<file path="config.mk">
export PLATFORM = ihp-sg13g2
export DESIGN_NAME = instr_dispatch_unit
export DESIGN_NICKNAME = d
export VERILOG_FILES = /design/src/rtl/instr_pkg.sv /design/src/rtl/instr_fifo.sv /design/src/rtl/instr_dispatch_unit.sv
export SDC_FILE = /design/constraint.sdc
export NUM_CORES = 1
export LEC_CHECK = 0
export BUFFER_PORTS_ARGS = -buffer_cell sg13g2_buf_2
export CAP_MARGIN = 0
export CORE_MARGIN = 20
export CORE_UTILIZATION = 60
export DETAILED_ROUTE_END_ITERATION = 7
export GPL_ROUTABILITY_DRIVEN = 1
export GPL_TIMING_DRIVEN = 0
export PLACE_DENSITY = 0.83
export SETUP_SLACK_MARGIN = 0.1
export SLEW_MARGIN = 25
export SYNTH_ARGS = -nofsm -noshare
export SYNTH_HDL_FRONTEND = slang
export SYNTH_SLANG_ARGS = --single-unit
</file>
<file path="constraint.sdc">
create_clock -name clk -period 4 [get_ports clk]
set_input_delay 0.4 -clock clk [delete_from_list [all_inputs] [get_ports clk]]
set_output_delay 0.4 -clock clk [all_outputs]
set_load 0.05 [all_outputs]
</file>
<file path="src/rtl/instr_pkg.sv">
// Shared definitions for the instruction dispatch front end:
// opcodes, dispatcher FSM states and fetch channel indices.
package instr_pkg;

    localparam logic [7:0] OP_NOP      = 8'h00;
    localparam logic [7:0] OP_FETCH    = 8'h02;
    localparam logic [7:0] OP_FETCH1   = 8'h04;
    localparam logic [7:0] OP_CONV_CFG = 8'h81;
    localparam logic [7:0] OP_CONV_RUN = 8'h82;
    localparam logic [7:0] OP_SYNC     = 8'hF0;
    localparam logic [7:0] OP_HALT     = 8'hFF;

    localparam int CH_FEATURE = 0;
    localparam int CH_WEIGHT  = 1;
    localparam int CH_BIAS    = 2;
    localparam int CH_SCALER  = 3;

    typedef enum logic [2:0] {
        S_IDLE,
        S_DECODE,
        S_ISSUE_FETCH,
        S_CONV,
        S_WAIT_SYNC,
        S_HALT
    } state_e;

endpackage

</file>
<file path="src/rtl/instr_fifo.sv">
// Synchronous instruction queue with registered full/empty flags.
// Ports: push/wdata in, pop in, rdata = head entry, full/empty flags.
module instr_fifo #(
    parameter int W     = 64,
    parameter int DEPTH = 8
) (
    input  logic         clk,
    input  logic         rst,
    input  logic         push,
    input  logic [W-1:0] wdata,
    input  logic         pop,
    output logic [W-1:0] rdata,
    output logic         full,
    output logic         empty
);

    localparam int AW = $clog2(DEPTH);
    localparam logic [AW:0] FULL_CNT = (AW + 1)'(DEPTH);

    logic [W-1:0]  mem_q [DEPTH];
    logic [W-1:0]  mem_d [DEPTH];
    logic [AW-1:0] wr_ptr_q, wr_ptr_d;
    logic [AW-1:0] rd_ptr_q, rd_ptr_d;
    logic [AW:0]   cnt_q, cnt_d;
    logic          full_q, full_d;
    logic          empty_q, empty_d;
    logic          do_push, do_pop;

    // A push into a full queue is accepted only alongside a pop.
    assign do_push = push && (!full_q || pop);
    assign do_pop  = pop && !empty_q;

    always_comb begin
        mem_d    = mem_q;
        wr_ptr_d = wr_ptr_q;
        rd_ptr_d = rd_ptr_q;
        cnt_d    = cnt_q;
        if (do_push) begin
            mem_d[wr_ptr_q] = wdata;
            wr_ptr_d        = wr_ptr_q + AW'(1);
        end
        if (do_pop) begin
            rd_ptr_d = rd_ptr_q + AW'(1);
        end
        unique case ({do_push, do_pop})
            2'b10:   cnt_d = cnt_q + (AW + 1)'(1);
            2'b01:   cnt_d = cnt_q - (AW + 1)'(1);
            default: cnt_d = cnt_q;
        endcase
        full_d  = (cnt_d == FULL_CNT);
        empty_d = (cnt_d == '0);
    end

    always_ff @(posedge clk) begin
        mem_q <= mem_d;
    end

    always_ff @(posedge clk) begin
        if (rst) begin
            wr_ptr_q <= '0;
            rd_ptr_q <= '0;
            cnt_q    <= '0;
            full_q   <= 1'b0;
            empty_q  <= 1'b1;
        end else begin
            wr_ptr_q <= wr_ptr_d;
            rd_ptr_q <= rd_ptr_d;
            cnt_q    <= cnt_d;
            full_q   <= full_d;
            empty_q  <= empty_d;
        end
    end

    assign rdata = mem_q[rd_ptr_q];
    assign full  = full_q;
    assign empty = empty_q;

endmodule

</file>
<file path="src/rtl/instr_dispatch_unit.sv">
// Instruction front end: queues instructions, decodes them and dispatches
// fetch commands (one-hot fetch_valid + payload) and conv config/start.
// Ports: instr valid/ready in, per-channel fetch valid/ready/done,
// conv cfg/start/done, status busy/halted/err_illegal.
module instr_dispatch_unit #(
    parameter int INSTR_W    = 64,
    parameter int FIFO_DEPTH = 8,
    parameter int NUM_CH     = 4
) (
    input  logic               clk,
    input  logic               rst,
    input  logic               instr_valid,
    output logic               instr_ready,
    input  logic [INSTR_W-1:0] instr,
    output logic [NUM_CH-1:0]  fetch_valid,
    input  logic [NUM_CH-1:0]  fetch_ready,
    input  logic [NUM_CH-1:0]  fetch_done,
    output logic [7:0]         fetch_type,
    output logic [15:0]        src_addr,
    output logic [7:0]         dst_addr,
    output logic [7:0]         mem_sel,
    output logic [7:0]         fetch_count,
    output logic [2:0]         cfg_kernel_size,
    output logic [7:0]         cfg_feature_size,
    output logic               cfg_lb_enable,
    output logic               cfg_lb_mode,
    output logic               cfg_feat_in_sel,
    output logic               cfg_feat_out_sel,
    output logic               conv_start,
    input  logic               conv_done,
    output logic               busy,
    output logic               halted,
    output logic               err_illegal
);

    import instr_pkg::*;

    localparam logic [3:0] NUM_CH_L = 4'(NUM_CH);

    function automatic logic [7:0] fld(input logic [INSTR_W-1:0] w,
                                       input int k);
        return w[INSTR_W-1-8*k -: 8];
    endfunction

    state_e               state_q, state_d;
    logic [INSTR_W-1:0]   instr_q, instr_d;
    logic [NUM_CH-1:0]    out_busy_q, out_busy_d;
    logic                 conv_busy_q, conv_busy_d;
    logic                 err_q, err_d;
    logic [2:0]           kern_q, kern_d;
    logic [7:0]           fsize_q, fsize_d;
    logic                 lb_en_q, lb_en_d;
    logic                 lb_mode_q, lb_mode_d;
    logic                 fin_q, fin_d;
    logic                 fout_q, fout_d;

    logic [INSTR_W-1:0]   head;
    logic                 fifo_full, fifo_empty, push, pop;
    logic [7:0]           head_op, head_f1, head_f2, head_f3;
    logic [7:0]           head_f4, head_f6;
    logic                 head_ch_bad;
    logic [7:0]           op_q, f1_q, f2_q, f3_q, f4_q, f5_q, f6_q, f7_q;
    logic [NUM_CH-1:0]    ch_sel;
    logic                 stall, issue, hs, more_work;
    logic                 unused_bits;

    assign push = instr_valid && !fifo_full;

    instr_fifo #(
        .W     (INSTR_W),
        .DEPTH (FIFO_DEPTH)
    ) u_fifo (
        .clk   (clk),
        .rst   (rst),
        .push  (push),
        .wdata (instr),
        .pop   (pop),
        .rdata (head),
        .full  (fifo_full),
        .empty (fifo_empty)
    );

    assign head_op = fld(head, 0);
    assign head_f1 = fld(head, 1);
    assign head_f2 = fld(head, 2);
    assign head_f3 = fld(head, 3);
    assign head_f4 = fld(head, 4);
    assign head_f6 = fld(head, 6);
    assign head_ch_bad = ({1'b0, head_f1[2:0]} >= NUM_CH_L);

    assign op_q = fld(instr_q, 0);
    assign f1_q = fld(instr_q, 1);
    assign f2_q = fld(instr_q, 2);
    assign f3_q = fld(instr_q, 3);
    assign f4_q = fld(instr_q, 4);
    assign f5_q = fld(instr_q, 5);
    assign f6_q = fld(instr_q, 6);
    assign f7_q = fld(instr_q, 7);

    assign unused_bits = ^{head, instr_q};

    always_comb begin
        ch_sel = '0;
        for (int i = 0; i < NUM_CH; i++) begin
            ch_sel[i] = (f1_q[2:0] == 3'(i));
        end
    end

    assign stall = |(ch_sel & out_busy_q);
    assign issue = (state_q == S_ISSUE_FETCH) && !stall;
    assign hs    = |(fetch_valid & fetch_ready);

    // Going straight back to DECODE keeps fetches at one per 2 cycles.
    assign more_work = !fifo_empty || push;

    assign fetch_valid = issue ? ch_sel : '0;
    assign fetch_type  = issue ? f1_q : 8'h00;
    assign src_addr    = issue ? {f2_q, f3_q} : 16'h0000;
    assign dst_addr    = issue ? {f4_q[3:0], f5_q[3:0]} : 8'h00;
    assign mem_sel     = issue ? f6_q : 8'h00;
    assign fetch_count = !issue ? 8'h00 :
                         (op_q == OP_FETCH1) ? 8'h01 : f7_q;

    always_comb begin
        state_d    = state_q;
        instr_d    = instr_q;
        // A new handshake outranks a coincident done on the same channel.
        out_busy_d = out_busy_q & ~fetch_done;
        conv_busy_d = conv_busy_q & ~conv_done;
        err_d      = err_q;
        kern_d     = kern_q;
        fsize_d    = fsize_q;
        lb_en_d    = lb_en_q;
        lb_mode_d  = lb_mode_q;
        fin_d      = fin_q;
        fout_d     = fout_q;
        pop        = 1'b0;
        conv_start = 1'b0;

        unique case (state_q)
            S_IDLE: begin
                if (more_work) state_d = S_DECODE;
            end
            S_DECODE: begin
                if (fifo_empty) begin
                    state_d = S_IDLE;
                end else begin
                    pop     = 1'b1;
                    instr_d = head;
                    state_d = S_IDLE;
                    unique case (head_op)
                        OP_NOP: ;
                        OP_FETCH, OP_FETCH1: begin
                            if (head_ch_bad) err_d = 1'b1;
                            else state_d = S_ISSUE_FETCH;
                        end
                        OP_CONV_CFG: begin
                            kern_d    = head_f3[2:0];
                            fsize_d   = head_f2;
                            lb_en_d   = head_f4[0];
                            lb_mode_d = head_f1[0];
                            fin_d     = head_f6[0];
                            fout_d    = head_f6[1];
                        end
                        OP_CONV_RUN: state_d = S_CONV;
                        OP_SYNC:     state_d = S_WAIT_SYNC;
                        OP_HALT:     state_d = S_HALT;
                        default:     err_d = 1'b1;
                    endcase
                end
            end
            S_ISSUE_FETCH: begin
                if (hs) begin
                    out_busy_d = out_busy_d | ch_sel;
                    state_d    = more_work ? S_DECODE : S_IDLE;
                end
            end
            S_CONV: begin
                if (out_busy_q == '0 && !conv_busy_q) begin
                    conv_start  = 1'b1;
                    conv_busy_d = 1'b1;
                    state_d     = more_work ? S_DECODE : S_IDLE;
                end
            end
            S_WAIT_SYNC: begin
                if (out_busy_q == '0 && !conv_busy_q) begin
                    state_d = more_work ? S_DECODE : S_IDLE;
                end
            end
            S_HALT: ;
            default: state_d = S_IDLE;
        endcase
    end

    always_ff @(posedge clk) begin
        if (rst) begin
            state_q     <= S_IDLE;
            instr_q     <= '0;
            out_busy_q  <= '0;
            conv_busy_q <= 1'b0;
            err_q       <= 1'b0;
            kern_q      <= '0;
            fsize_q     <= '0;
            lb_en_q     <= 1'b0;
            lb_mode_q   <= 1'b0;
            fin_q       <= 1'b0;
            fout_q      <= 1'b0;
        end else begin
            state_q     <= state_d;
            instr_q     <= instr_d;
            out_busy_q  <= out_busy_d;
            conv_busy_q <= conv_busy_d;
            err_q       <= err_d;
            kern_q      <= kern_d;
            fsize_q     <= fsize_d;
            lb_en_q     <= lb_en_d;
            lb_mode_q   <= lb_mode_d;
            fin_q       <= fin_d;
            fout_q      <= fout_d;
        end
    end

    assign instr_ready      = !fifo_full;
    assign cfg_kernel_size  = kern_q;
    assign cfg_feature_size = fsize_q;
    assign cfg_lb_enable    = lb_en_q;
    assign cfg_lb_mode      = lb_mode_q;
    assign cfg_feat_in_sel  = fin_q;
    assign cfg_feat_out_sel = fout_q;
    assign halted           = (state_q == S_HALT);
    assign err_illegal      = err_q;
    assign busy = !fifo_empty || (state_q != S_IDLE) ||
                  (|out_busy_q) || conv_busy_q;

endmodule

</file>
Word-level counts from Yosys, hierarchy flattened
Index checks and enable logic that the tools add are counted.
Widths: inputs -> output; s select.
{"block": "totals", "reg_bits": 612, "latch_bits": 0, "mem_bits_rw": 0, "romBits": 0, "input_bits": 76, "output_inout_bits": 72, "wordCells": 129, "n_memories": 0}
{"block": "op_classes", "n_addsub": 4, "mul": 0, "div": 0, "magnitude_cmp": 4, "n_eq_ne": 22, "n_shift": 0, "mux": 32, "n_bitwise": 12, "n_reduce_logical": 31}
{"cell": "$bwmux 512", "count": 1}
{"cell": "$bmux 64 s3", "count": 1}
{"cell": "$demux 64 s3", "count": 1}
{"cell": "$mux 64", "count": 3}
{"cell": "$mux 8", "count": 5}
{"cell": "$eq 8x8->1 const B", "count": 4}
{"cell": "$eq 8x3->1 const B", "count": 2}
{"cell": "$mux 16", "count": 1}
{"cell": "$pmux 3 s5", "count": 1}
{"cell": "$and 4x4->4", "count": 3}
{"cell": "$eq 3x2->1 const B", "count": 4}
{"cell": "$mux 3", "count": 4}
{"cell": "$mux 4", "count": 3}
{"cell": "$pmux 3 s4", "count": 1}
{"cell": "$reduce_or 4->1", "count": 3}
{"cell": "$eq 8x2->1 const B", "count": 1}
{"cell": "$ge 4x4->1 const B", "count": 2}
{"cell": "$logic_not 4->1", "count": 2}
{"cell": "$logic_not 8->1", "count": 1}
{"cell": "$mux 1", "count": 8}
{"cell": "$not 3->4", "count": 2}
{"cell": "$pmux 4 s2", "count": 1}
{"cell": "$reduce_and 4->1", "count": 2}
{"cell": "$add 3x1->3 const B", "count": 2}
{"cell": "other kinds (26)", "count": 47}

Logic depth before layout (Yosys ltp)
Gate-level depths: netlist (run 1).
{"block": "depth", "word_depth": 10, "ltp_mapped": 11, "mapped_depth_nobuf": 6}

Cells and area by module
From an unflattened synthesis (run 1), not the netlist that was laid out.
{"block": "unflattened", "hier_cells": 1954, "hier_area_um2": 51394.6}
{"mod": "instr_fifo", "instances": 1, "cells_per_inst": 1468, "area_per_inst_um2": 44033.7, "seq_area_each_um2": 25670.1}
{"mod": "instr_dispatch_unit", "instances": 1, "cells_per_inst": 486, "area_per_inst_um2": 7360.9, "seq_area_each_um2": 3919.1}

Least setup slack after synthesis (run 1)
OpenSTA, ideal clock, no wires.
{"block": "synth_timing", "path_kind": "register to output", "startpoint": "register instr_q[49]", "endpoint": "output port fetch_count[0]", "arrival_time_ns": 1.281, "required_time_ns": 3.600, "path_slack_ns": 2.319, "path_stages_with_launch": 8, "n_path_buf": 3, "cell_sequence": "dfrbpq_1 > buf_2 > mux2_1 > mux2_1 > a21oi_1 > buf_1 > buf_1 > nor2b_1"}
{"block": "synth_between", "elab_chain_cells": 6, "elab_cells_between_ends": 9, "classes_between": "eq/ne (3); mux (1); bitwise (1); reduce/logical (4)"}
{"item": "from (decl)", "line_no": "instr_dispatch_unit.sv:46", "text": "logic [INSTR_W-1:0] instr_q, instr_d;"}
{"item": "from (signal assigned)", "line_no": "instr_dispatch_unit.sv:210", "text": "instr_q <= instr_d;"}
{"item": "$eq 3x1->1, or another cell as far along", "line_no": "instr_dispatch_unit.sv:105", "text": "ch_sel[i] = (f1_q[2:0] == 3'(i));"}
{"item": "$and 4x4->4 (*)", "line_no": "instr_dispatch_unit.sv:109", "text": "assign stall = |(ch_sel & out_busy_q);"}
{"item": "$reduce_or 4->1 (*)", "line_no": "instr_dispatch_unit.sv:109"}
{"item": "$logic_not 1->1 (*)", "line_no": "instr_dispatch_unit.sv:110", "text": "assign issue = (state_q == S_ISSUE_FETCH) && !stall;"}
{"item": "$logic_and 1x1->1 (*)", "line_no": "instr_dispatch_unit.sv:110"}
{"item": "$mux 8 (*)", "line_no": "instr_dispatch_unit.sv:121", "text": "assign fetch_count = !issue ? 8'h00 :"}
{"item": "to (decl)", "line_no": "instr_dispatch_unit.sv:22", "text": "output logic [7:0] fetch_count,"}
Every way passes the cells marked *; elsewhere a longest branch is shown, timed or not.

Worst setup path after layout (run 1)
{"block": "layout_timing", "startpoint": "register u_fifo.rd_ptr_q[0]", "endpoint": "register instr_q[3]"}
{"block": "layout_between", "elab_chain_cells": 4}
{"item": "from (decl)", "line_no": "instr_fifo.sv:23", "text": "logic [AW-1:0] rd_ptr_q, rd_ptr_d;"}
{"item": "from (signal assigned)", "line_no": "instr_fifo.sv:67", "text": "rd_ptr_q <= rd_ptr_d;"}
{"item": "$not 3->4 (implied by the code)", "line_no": "instr_fifo.sv:74", "text": "assign rdata = mem_q[rd_ptr_q];"}
{"item": "$bmux 64 s3", "line_no": "instr_fifo.sv:74"}
{"item": "$mux 64 (implied by the code) (2 in series)", "line_no": "instr_fifo.sv:74"}
No other way between the ends. The select of a mux whose other input is x is not followed.
A chain may end at the register's enable or synchronous reset.

==> results by group, run 1 <==
Timing
  • Tmin final: slightly above 3 ns
  • Rel. slew slack: 0.775
  • RSZ-0062 raised after global routing: no
  • Clock Skew: between 0.007 and 0.008 ns
  • Slew Limit Fails: 0
  • Final hold viol count: 0
  • Fin Setup TNS: 0 ns
  • Max-fanout violation count: 1
  • Tightest Pin Transition: ~0.56 ns
  • Setup Viol. Count Final: 0
  • Hold slack: about 0.19 ns
  • Period Utilization, post-route: 0.772
  • Fmax: about 320 MHz

Clocking
  • Worst-skew pair later-pin latency: just over 0.4 ns
  • # H-tree levels: 4
  • PostCTS Resize Cnt: 0
  • CTS Buf Count: 85
  • CTS Sinks: 540
  • CTS root buf: buf_8
  • CTS tree: done
  • CTS clk-pin slew, worst paths: roughly 0.02 ns
  • Clk buf depth: 3
  • Post-CTS Setup Bufs: 0
  • Post-CTS Hold Fix Bufs: 0

Power
  • Pleak: ~1600 nW
  • Power per cell area: roughly 300 nW/um^2
  • Pwr Total: 16.5 mW
  • Maximum VDD drop: 3.02 mV

Floorplan
  • Row count: a little over 70
  • Die area: between 90000 and 100000 sq um
  • Die Ht: between 300 and 400 um
  • Die width: 315 um
  • Boundary Pins: between 100 and 150
  • Tapcells: 0
  • Starting Density: 0.615
  • Core ar.: between 70000 and 80000 sq um

Job
  • Max_cap viols: 0

Drt
  • Drt first pass iters: 5
  • Drt drc: 0
  • Wire length after detailed routing: around 100000 um
  • Final ANT Viol Nets: 0
  • Vias/cell: between 6 and 7
  • Starting DRT DRC Count: 1086
  • Vias: about 16000
  • Wire per inst: between 30 and 40 um

Critical path
  • Reg2reg start: u_fifo.rd_ptr_q[0]
  • Reg2reg end: instr_q[3]
  • CP peak stage delay: roughly 0.47 ns
  • Critical path, cell by cell: buf_16, buf_16, buf_1, buf_2, buf_2, buf_1, buf_2, buf_1, mux4_1, mux2_1, nor2_1, nor3_1
  • CP max-delay cell: buf_1
  • CP max FO: 8
  • Worst reg2reg path depth: 12
  • CP Class: reg -> reg
  • Crit start category: register
  • Crit path arrival time: around 3.4 ns
  • CP required: between 4 and 5 ns
  • CP Capture Type: register
  • R2R Setup Slk: just over 0.9 ns

GRT
  • Initial antenna violation count: 0
  • First-pass GRT wire length: 141000 um
  • Overflow after GRT: 0
  • Largest net degree at the start of global routing: 17
  • GR Util All Layers: 0.127
  • Metal3 global-route usage: 0.188
  • Global-route Metal2 utilization: 0.323
  • Most used routing layer: Metal2
  • Vias in the first global route: around 17000
  • GR Util Metal4: 0.0102

Yosys
  • Synthesized instance count: 1778
  • Total of warnings raised by yosys: 1
  • Avg Inst Size Synth: approximately 25 sq um
  • Cell variety after synth: 34
  • Sequential share of the synthesized area: 0.585
  • Seq cells post-synth: 540
  • Post-synthesis cell area: roughly 45000 sq um

Placement
  • Placed cell area: about 51000 sq um
  • Routability cong.: around 0.5
  • Placed Cells: around 2500
  • Detail Placement HPWL: about 72000 um
  • IO buf count: 82

Cells and area
  • Fin cells: ~2600
  • Finished layout cell area: around 55000 sq um
  • Multi-input combinational cell area: between 15000 and 20000 sq um
  • Layout cell share with drive strength beyond 1: 0.0893
  • Filler cell count: 2732
  • Area growth from synthesis to final layout: 21.8%
  • Nets: 2675
  • N_diodes: 0
  • Reg area: around 26000 sq um

Min path
  • Hold Path Origin: fetch_ready[3]
  • Hold path cells: 3
  • Hold crit path type: in -> reg
  • Worst Hold Path EP: out_busy_q[3]

Status
  • Failing checks: max-fanout violations
  • Status: complete, but fails checks
-- critical path: cells and delay by family (launching register included) --
family | cells | cell delay (ns)
buf+inv | 8 | 2.09
mux | 2 | 0.54
flops | 1 | 0.22
simple gates | 2 | 0.11
-- report_power, final --
group          total [mW]  internal, mW  switching (mW)
logic                1.96          1.18           0.789
clock network        5.18          3.50            1.68
registers            9.34          8.91           0.432
-- area by class of cell --
cell class,count,area share
Sequential cell,540,0.480
Multi-Input combinational cell,1002,0.306
Clock buffer,97,0.0795
Tie cell,540,0.0711
Buffer,197,0.0305
Timing Repair Buffer,195,0.0284
Inverter,38,0.00375
Clock inverter,1,0.000198
-- state kept, by name, indices dropped and copies added (netlist names) --
name	cells
u_fifo.full	1
instr_q	56
conv_busy_q	1
u_fifo.wr_ptr_q	3
cfg_feature_size	8
cfg_lb_enable	1
cfg_lb_mode	1
u_fifo.empty	1
err_illegal	1
cfg_feat_out_sel	1
u_fifo.cnt_q	4
out_busy_q	4
u_fifo.mem_q	448
u_fifo.rd_ptr_q	3
cfg_feat_in_sel	1
cfg_kernel_size	3
state_q	3
-- per-layer routing --
layer	vias up	wire (um)	part of all wire
Metal2	7797	51600	0.53
Metal4	9	5140	0.053
Metal5	-	84	0.00086
Metal3	502	40300	0.41
Metal1	7994	-	-
-- worst max-delay path by stage --
stage	start	end	slack, ns
finish	u_fifo.rd_ptr_q[0]	instr_q[3]	0.91
global route	u_fifo.rd_ptr_q[0]	instr_q[10]	0.79
CTS	u_fifo.rd_ptr_q[0]	instr_q[1]	0.92
detailed placement	u_fifo.rd_ptr_q[0]	instr_q[10]	0.92
global placement	instr_valid	u_fifo.mem_q[72]	1.87
floorplan	instr_q[49]	fetch_count[0]	2.32
-- synth_stat cells, drive strengths merged --
cell type / count / area (sq um)
mux2: 508 / 9220
and3: 3 / 38.1
and4: 2 / 29.0
or2: 4 / 36.3
a22oi: 19 / 206
a21oi: 25 / 227
dfrbpq: 540 / 26500
a221oi: 7 / 102
and2: 49 / 445
nor4: 7 / 87.1
nand4: 3 / 32.7
nor3: 51 / 463
a21o: 12 / 152
nand3b: 1 / 12.7
inv: 38 / 207
buf: 197 / 1680
nand3: 11 / 99.8
or4: 4 / 58.1
o21ai: 15 / 136
nor2: 121 / 878
xnor2: 7 / 102
mux4: 109 / 4150
tiehi: 1 / 7.26
nor2b: 6 / 54.4
nand2: 13 / 94.3
xor2: 5 / 72.6
or3: 2 / 25.4
nand2b: 18 / 163
-- logic make-up (layout without fill, tap and decap cells) --
logic type | count (synthesis) | after routing | synth area share
AOI/OAI and AO/OA | 78 | 78 | 0.0182
and+or+nand+nor | 295 | 295 | 0.0556
buffers and inverters | 235 | 528 | 0.0417
DFF | 540 | 540 | 0.585
muxes | 617 | 617 | 0.296
xor gates and xnor gates | 12 | 12 | 0.00385
other | 1 | 540 | 0.000160
-- per-stage QoR --
step                setup slack (ns)  utilization
floorplan                       2.32            -
global placement                1.87        0.678
detailed placement             0.919        0.689
CTS                            0.923        0.749
global route                   0.794        0.749
finish                         0.911        0.749
-- cell usage in the layout, fill, tap and decap left out, types with 5 or more instances in the layout --
master / count
nor2b_1: 6
tiehi: 540
dfrbpq_1: 540
mux4_1: 109
a221oi_1: 7
nand3_1: 11
inv_1: 38
buf_1: 260
buf_2: 123
xor2_1: 5
a21o_1: 12
and2_1: 49
a22oi_1: 19
nand2_1: 13
a21oi_1: 25
xnor2_1: 7
nor3_1: 51
nor4_1: 6
o21ai_1: 15
mux2_1: 506
nand2b_1: 18
nor2_1: 121
buf_16: 99
Note: power is estimated with default switching activity, not from simulation.
==> inputs of run 2 (changes only) <==
- CORE_UTILIZATION: 60 -> 54
- PLACE_DENSITY: 0.83 -> 0.79
- clock period: 4 -> 2.6 ns (I/O delays scaled with it)
==> run 2 against run 1 <==
  * The run still ends with max-fanout violations unresolved
  * Sequential power is 54% higher
  * Via count is 1.8% lower
  * Worst hold slack worse by 0.053 ns
  * Non-clock buffer count is 1 higher
  * Cell count hardly changed
  * Critical path type unchanged
  * Critical endpoint is now instr_q[1]
==> results by group, run 2 (same netlist as run 1, synthesis figures left out) <==
Clocking
  • CTS tree: done
  • CTS Buf Count: 85 (unchanged)
  • Clk buf depth: 3 (unchanged)
  • CTS clk-pin slew, worst paths: 0.03 ns (about the same)
  • Post-CTS Hold Fix Bufs: 0 (unchanged)
  • # H-tree levels: 4 (unchanged)
  • CTS Sinks: 540 (unchanged)
  • CTS root buf: buf_16
  • Worst-skew pair later-pin latency: 0.33 ns (-0.08 ns)

Placement
  • Routability cong.: 0.488 (-1.2%)
  • Placed Cells: 2512 (unchanged)
  • IO buf count: 82 (unchanged)
  • Detail Placement HPWL: 72900 um (+0.91%)

Floorplan
  • Boundary Pins: 148 (unchanged)
  • Die Ht: 329 um (+4.7%)
  • Die width: 329 um (+4.7%)
  • Row count: 75 (+5.6%)
  • Die area: 109000 sq um (+9.7%)
  • Core ar.: 81900 sq um (+11%)
  • Tapcells: 0 (unchanged)
  • Starting Density: 0.552 (-0.0628)

Drt
  • Drt drc: 0 (unchanged)
  • Vias/cell: 6.13 (-1.8%)
  • Vias: 16000 (-1.8%)
  • Metal2 Routed Length: 51300 um (-0.70%)
  • Drt first pass iters: 5 (unchanged)
  • Wire length after detailed routing: 97200 um (about the same)
  • Starting DRT DRC Count: 953 (-12%)
  • Final ANT Viol Nets: 0 (unchanged)
  • Wire per inst: 37.2 um (about the same)
  • Metal4 wire length: 4070 um (-21%)
  • DR WL Metal3: 41800 um (+3.8%)

Critical path
  • CP Capture Type: register
  • Critical Path End: instr_q[1]
  • R2R Setup Slk: 0.22 ns (-0.69 ns)
  • Crit path launch: u_fifo.rd_ptr_q[0]
  • Worst reg2reg path depth: 12 (unchanged)
  • CP max FO: 8 (unchanged)
  • CP Class: reg -> reg
  • CP required: 2.80 ns (-1.48 ns)
  • Crit start category: register
  • Reg2reg end: instr_q[1]
  • Reg2reg start: u_fifo.rd_ptr_q[0]
  • Crit path arrival time: 2.57 ns (-0.80 ns)

Timing
  • Clock Skew: 0.0123 ns (+0.00489 ns)
  • Hold slack: 0.136 ns (-0.0535 ns)
  • Tightest Pin Transition: 0.618 ns (+0.0535 ns)
  • Fmax: 421 MHz (+30%)
  • Max-fanout violation count: 1 (unchanged)
  • Tmin final: 2.38 ns (-0.713 ns)
  • Period Utilization, post-route: 0.914 (+0.141)
  • Slew Limit Fails: 0 (unchanged)
  • Setup Viol. Count Final: 0 (unchanged)
  • Final hold viol count: 0 (unchanged)
  • Rel. slew slack: 0.754 (-0.0213)
  • RSZ-0062 raised after global routing: no

Cells and area
  • Layout cell share with drive strength beyond 1: 0.101 (+0.0115)
  • Area growth from synthesis to final layout: 22.1%
  • Most frequent cells in the layout: dfrbpq_1 (540), tiehi (540), mux2_1 (506)
  • Biggest register: u_fifo.mem_q
  • Nets: 2676 (+0.037%)
  • Filler cell count: 3541 (+30%)
  • N_diodes: 0 (unchanged)
  • Fin cells: 2611 (+0.038%)
  • Layout Utilization: 0.674 (-0.0749)
  • Max reg flops: 448 (unchanged)

Job
  • Max_cap viols: 0 (unchanged)

GRT
  • Initial antenna violation count: 0 (unchanged)
  • Overflow after GRT: 0 (unchanged)
  • Vias in the first global route: 17000 (+0.51%)
  • GR Util All Layers: 0.116 (-0.0107)
  • Largest net degree at the start of global routing: 17 (unchanged)
  • First-pass GRT wire length: 141000 um (about the same)

Power
  • Power per cell area: 460 nW/um^2 (+54%)
  • Maximum VDD drop: 11.7 mV (+290%)
  • Pwr Total: 25.4 mW (+54%)
  • Pleak: 2080 nW (+30%)

Status
  • Status: complete, but fails checks
  • Failing checks: max-fanout violations

Min path
  • Hold crit path type: in -> reg
run 2: changes by cell type in the layout (fill, tap and decap cells not counted), sizes merged:
cell,delta
buf,+1
run 2: per-layer routing:
metal	global-route usage	share of wire	vias to the layer above
Metal1	-	-	7987
Metal2	0.287	0.53	7593
Metal3	0.181	0.43	430
Metal4	0.00652	0.042	2
Metal5	0	0.00015	-
run 2: worst min path at each step:
stage | startpoint | to | slack (ns) | depth (start not counted)
2_1_floorplan | instr_q[47] | instr_q[47] | 0.26 | 2
3_3_place_gp | instr_q[42] | instr_q[42] | 0.28 | 2
3_5_place_dp | instr_q[42] | instr_q[42] | 0.28 | 2
4_1_cts | fetch_ready[1] | out_busy_q[1] | 0.05 | 3
5_1_grt | fetch_ready[1] | out_busy_q[1] | 0.09 | 3
6_report | fetch_ready[1] | out_busy_q[1] | 0.14 | 3
run 2: report_power, final:
| group | switching [mW] | internal (mW) | total, mW |
|---|---|---|---|
| Sequential | 0.645 | 13.7 | 14.4 |
| Clock | 2.61 | 5.41 | 8.03 |
| Combinational | 1.21 | 1.81 | 3.02 |
run 2: timing repair:
action,4_1_cts,5_1_grt
setup buffers,0,1
pin swaps,1,1
setup endpoints to repair,84,41
resized for setup,31,7
run 2: area by class of cell:
class / count / area [sq um] / share of cell area
buffer: 197 / 1690 / 0.0307
clock buffer: 97 / 4400 / 0.0797
clock inverter: 1 / 10.9 / 0.000197
inverter: 38 / 207 / 0.00375
multi-input combinational: 1002 / 16900 / 0.306
sequential: 540 / 26500 / 0.479
tie: 540 / 3920 / 0.0710
timing repair buffer: 196 / 1650 / 0.0300
run 2: critical path: stages (launching register included):
cell and delay (ns):
dfrbpq_1 0.21, buf_16 0.10, buf_16 0.07, buf_4 0.15
buf_2 0.23, buf_2 0.17, buf_2 0.24, buf_2 0.24
buf_4 0.24, mux4_1 0.28, mux2_1 0.12, nor2_1 0.13
nor3_1 0.07
run 2: metrics by stage:
step           setup TNS, ns  area, sq um  setup WS [ns]
5_1_grt                    0        55200          0.103
4_1_cts                    0        55200          0.109
3_5_place_dp          -10.17        50700         -0.474
3_3_place_gp               0        49900          0.481
2_1_floorplan              0        49100          0.996
6_report                   0        55200          0.225
==> inputs of run 3 (changes only) <==
==> constraint.sdc (replaced) <==
create_clock -name clk -period 2.6 [get_ports clk]
set_input_delay 0.39 -clock clk [delete_from_list [all_inputs] [get_ports clk]]
set_output_delay 0.39 -clock clk [all_outputs]
set_load 0.005 [all_outputs]
==> run 3 against run 2 <==
  * The run still ends with max-fanout violations unresolved
  * Die area unchanged
  * Maximum frequency increased by 0.19%
  * Register-to-register slack about the same
  * Clock skew about the same
  * Design area about the same
  * Largest power group unchanged
  * Critical path type unchanged
  * Worst setup slack improved by 0.0045 ns
  * Worst hold slack improved by 0.13 ns
  * Count of clock-buffer cells in the layout unchanged
  * Critical endpoint unchanged
  * Sequential share of layout area about the same
==> results by group, run 3 (same netlist as run 1, synthesis figures left out) <==
Status
  • Status: complete, but fails checks
  • Failing checks: max-fanout violations

Floorplan
  • Core ar.: 81900 sq um (unchanged)
  • Row count: 75 (unchanged)
  • Die Ht: 329 um (unchanged)
  • Boundary Pins: 148 (unchanged)
  • Die area: 109000 sq um (unchanged)
  • Tapcells: 0 (unchanged)
  • Starting Density: 0.552 (unchanged)
  • Die width: 329 um (unchanged)

Power
  • Maximum VDD drop: 11.7 mV (about the same)
  • Int Pwr: 20.9 mW (unchanged)
  • Power per cell area: 460 nW/um^2 (about the same)
  • Logic gate share of total power: 0.119 (about the same)
  • Switching power: 4.46 mW (-0.25%)
  • Reg power frac: 0.565 (about the same)
  • Pleak: 2080 nW (about the same)
  • Switching Fraction: 0.176 (-0.000368)
  • Clk pwr share: 0.316 (about the same)

Cells and area
  • Layout Utilization: 0.675 (about the same)
  • N_diodes: 0 (unchanged)
  • Most frequent cells in the layout: dfrbpq_1 (540), tiehi (540), mux2_1 (506)
  • Filler cell count: 3537 (-0.11%)
  • Nets: 2676 (unchanged)
  • Biggest register: u_fifo.mem_q
  • Area growth from synthesis to final layout: 22.2% (about the same)
  • Max reg flops: 448 (unchanged)
  • Layout cell share with drive strength beyond 1: 0.101 (unchanged)
  • Finished layout cell area: 55300 sq um (about the same)

Drt
  • Wire length after detailed routing: 97300 um (+0.14%)
  • Vias: 16000 (-0.025%)
  • Drt drc: 0 (unchanged)
  • Wire per inst: 37.3 um (+0.14%)
  • Final ANT Viol Nets: 0 (unchanged)
  • Starting DRT DRC Count: 999 (+4.8%)
  • Drt first pass iters: 5 (unchanged)
  • Vias/cell: 6.13 (about the same)

Timing
  • Fmax: 422 MHz (+0.19%)
  • Clock Skew: 0.0126 ns (+0.000281 ns)
  • Period Utilization, post-route: 0.912 (-0.00173)
  • Slew Limit Fails: 0 (unchanged)
  • Rel. slew slack: 0.754 (about the same)
  • Max-fanout violation count: 1 (unchanged)
  • Final hold viol count: 0 (unchanged)
  • Tightest Pin Transition: 0.617 ns (-0.000885 ns)
  • Setup Viol. Count Final: 0 (unchanged)
  • Tmin final: 2.37 ns (-0.00450 ns)
  • RSZ-0062 raised after global routing: no

Clocking
  • CTS tree: done
  • CTS Buf Count: 85 (unchanged)
  • CTS Sinks: 540 (unchanged)
  • CTS root buf: buf_16
  • Worst-skew pair later-pin latency: 0.33 ns (about the same)
  • CTS clk-pin slew, worst paths: 0.03 ns (about the same)
  • Post-CTS Hold Fix Bufs: 0 (unchanged)
  • Clk buf depth: 3 (unchanged)
  • # H-tree levels: 4 (unchanged)

Critical path
  • Crit start category: register
  • Crit path launch: u_fifo.rd_ptr_q[0]
  • R2R Setup Slk: 0.23 ns (about the same)
  • Crit path arrival time: 2.57 ns (about the same)
  • Worst reg2reg path depth: 12 (unchanged)
  • Critical Path End: instr_q[1]
  • CP max FO: 8 (unchanged)
  • Reg2reg start: u_fifo.rd_ptr_q[0]
  • Reg2reg end: instr_q[1]
  • CP Class: reg -> reg
  • CP Capture Type: register
  • CP required: 2.80 ns (about the same)

GRT
  • Largest net degree at the start of global routing: 17 (unchanged)
  • GR Util All Layers: 0.116 (unchanged)
  • Vias in the first global route: 17000 (unchanged)
  • Initial antenna violation count: 0 (unchanged)
  • Overflow after GRT: 0 (unchanged)
  • First-pass GRT wire length: 141000 um (unchanged)

Placement
  • Detail Placement HPWL: 72900 um (unchanged)
  • Routability cong.: 0.488 (unchanged)
  • Placed cell area: 50700 sq um (unchanged)
  • IO buf count: 82 (unchanged)

Min path
  • Hold crit path type: in -> reg

Job
  • Max_cap viols: 0 (unchanged)
run 3: cell count changes in the layout (fill, tap and decap cells not counted):
| cell | before | now |
|---|---|---|
| buf_2 | 145 | 143 |
| buf_8 | 2 | 4 |
run 3: worst min-delay path by stage:
stage | start | to | slack [ns] | cells past startpoint
detailed placement | instr_q[42] | instr_q[42] | 0.28 | 2
global route | fetch_ready[1] | out_busy_q[1] | 0.22 | 3
global placement | instr_q[42] | instr_q[42] | 0.28 | 2
CTS | fetch_ready[1] | out_busy_q[1] | 0.18 | 3
floorplan | instr_q[47] | instr_q[47] | 0.26 | 2
finish | fetch_ready[1] | out_busy_q[1] | 0.26 | 3
run 3: per-layer routing:
metal | vias up | wire [um] | GRT usage
Metal5 | - | 59 | 0
Metal4 | 7 | 3640 | 0.00652
Metal3 | 414 | 41800 | 0.181
Metal2 | 7595 | 51800 | 0.287
Metal1 | 7992 | - | -
run 3: power groups by stage:
stage	combinational (mW)	clock, mW	sequential (mW)
after global routing	3.23	8.31	14.5
after floorplan	2.35	0	14.2
after detailed placement	2.93	0	14.4
after CTS	2.98	8.03	14.4
after global placement	2.77	0	14.3
final	3.01	8.03	14.4
run 3: timing repair:
action                                  in CTS  in global routing
resized for setup                           32                 10
setup buffers                                0                  1
pin swaps                                    1                  1
endpoints found under the setup margin      84                 40
run 3: metrics by stage:
stage	cells	power, mW	setup TNS (ns)	hold slack [ns]	worst slack [ns]
5_1_grt	2611	26.0	0	0.222	0.103
2_1_floorplan	2317	16.5	0	0.265	0.996
6_report	2611	25.4	0	0.264	0.229
3_5_place_dp	2512	17.4	-10.17	0.279	-0.474
3_3_place_gp	2399	17.1	0	0.278	0.481
4_1_cts	2610	25.4	0	0.176	0.109
run 3: critical path, cell delays in order (launching register included):
cell and delay (ns):
dfrbpq_1 0.21, buf_16 0.10, buf_16 0.07, buf_4 0.15, buf_2 0.22, buf_2 0.17, buf_2 0.24, buf_2 0.24
buf_4 0.24, mux4_1 0.28, mux2_1 0.12, nor2_1 0.12, nor3_1 0.07
run 3: cell type report:
| class | count | area, sq um | share of cell area |
|---|---|---|---|
| Multi-Input combinational cell | 1002 | 16900 | 0.306 |
| Timing Repair Buffer | 196 | 1680 | 0.0305 |
| Clock buffer | 97 | 4400 | 0.0796 |
| Clock inverter | 1 | 10.9 | 0.000197 |
| Tie cell | 540 | 3920 | 0.0709 |
| Sequential cell | 540 | 26500 | 0.479 |
| Buffer | 197 | 1690 | 0.0307 |
| Inverter | 38 | 207 | 0.00374 |
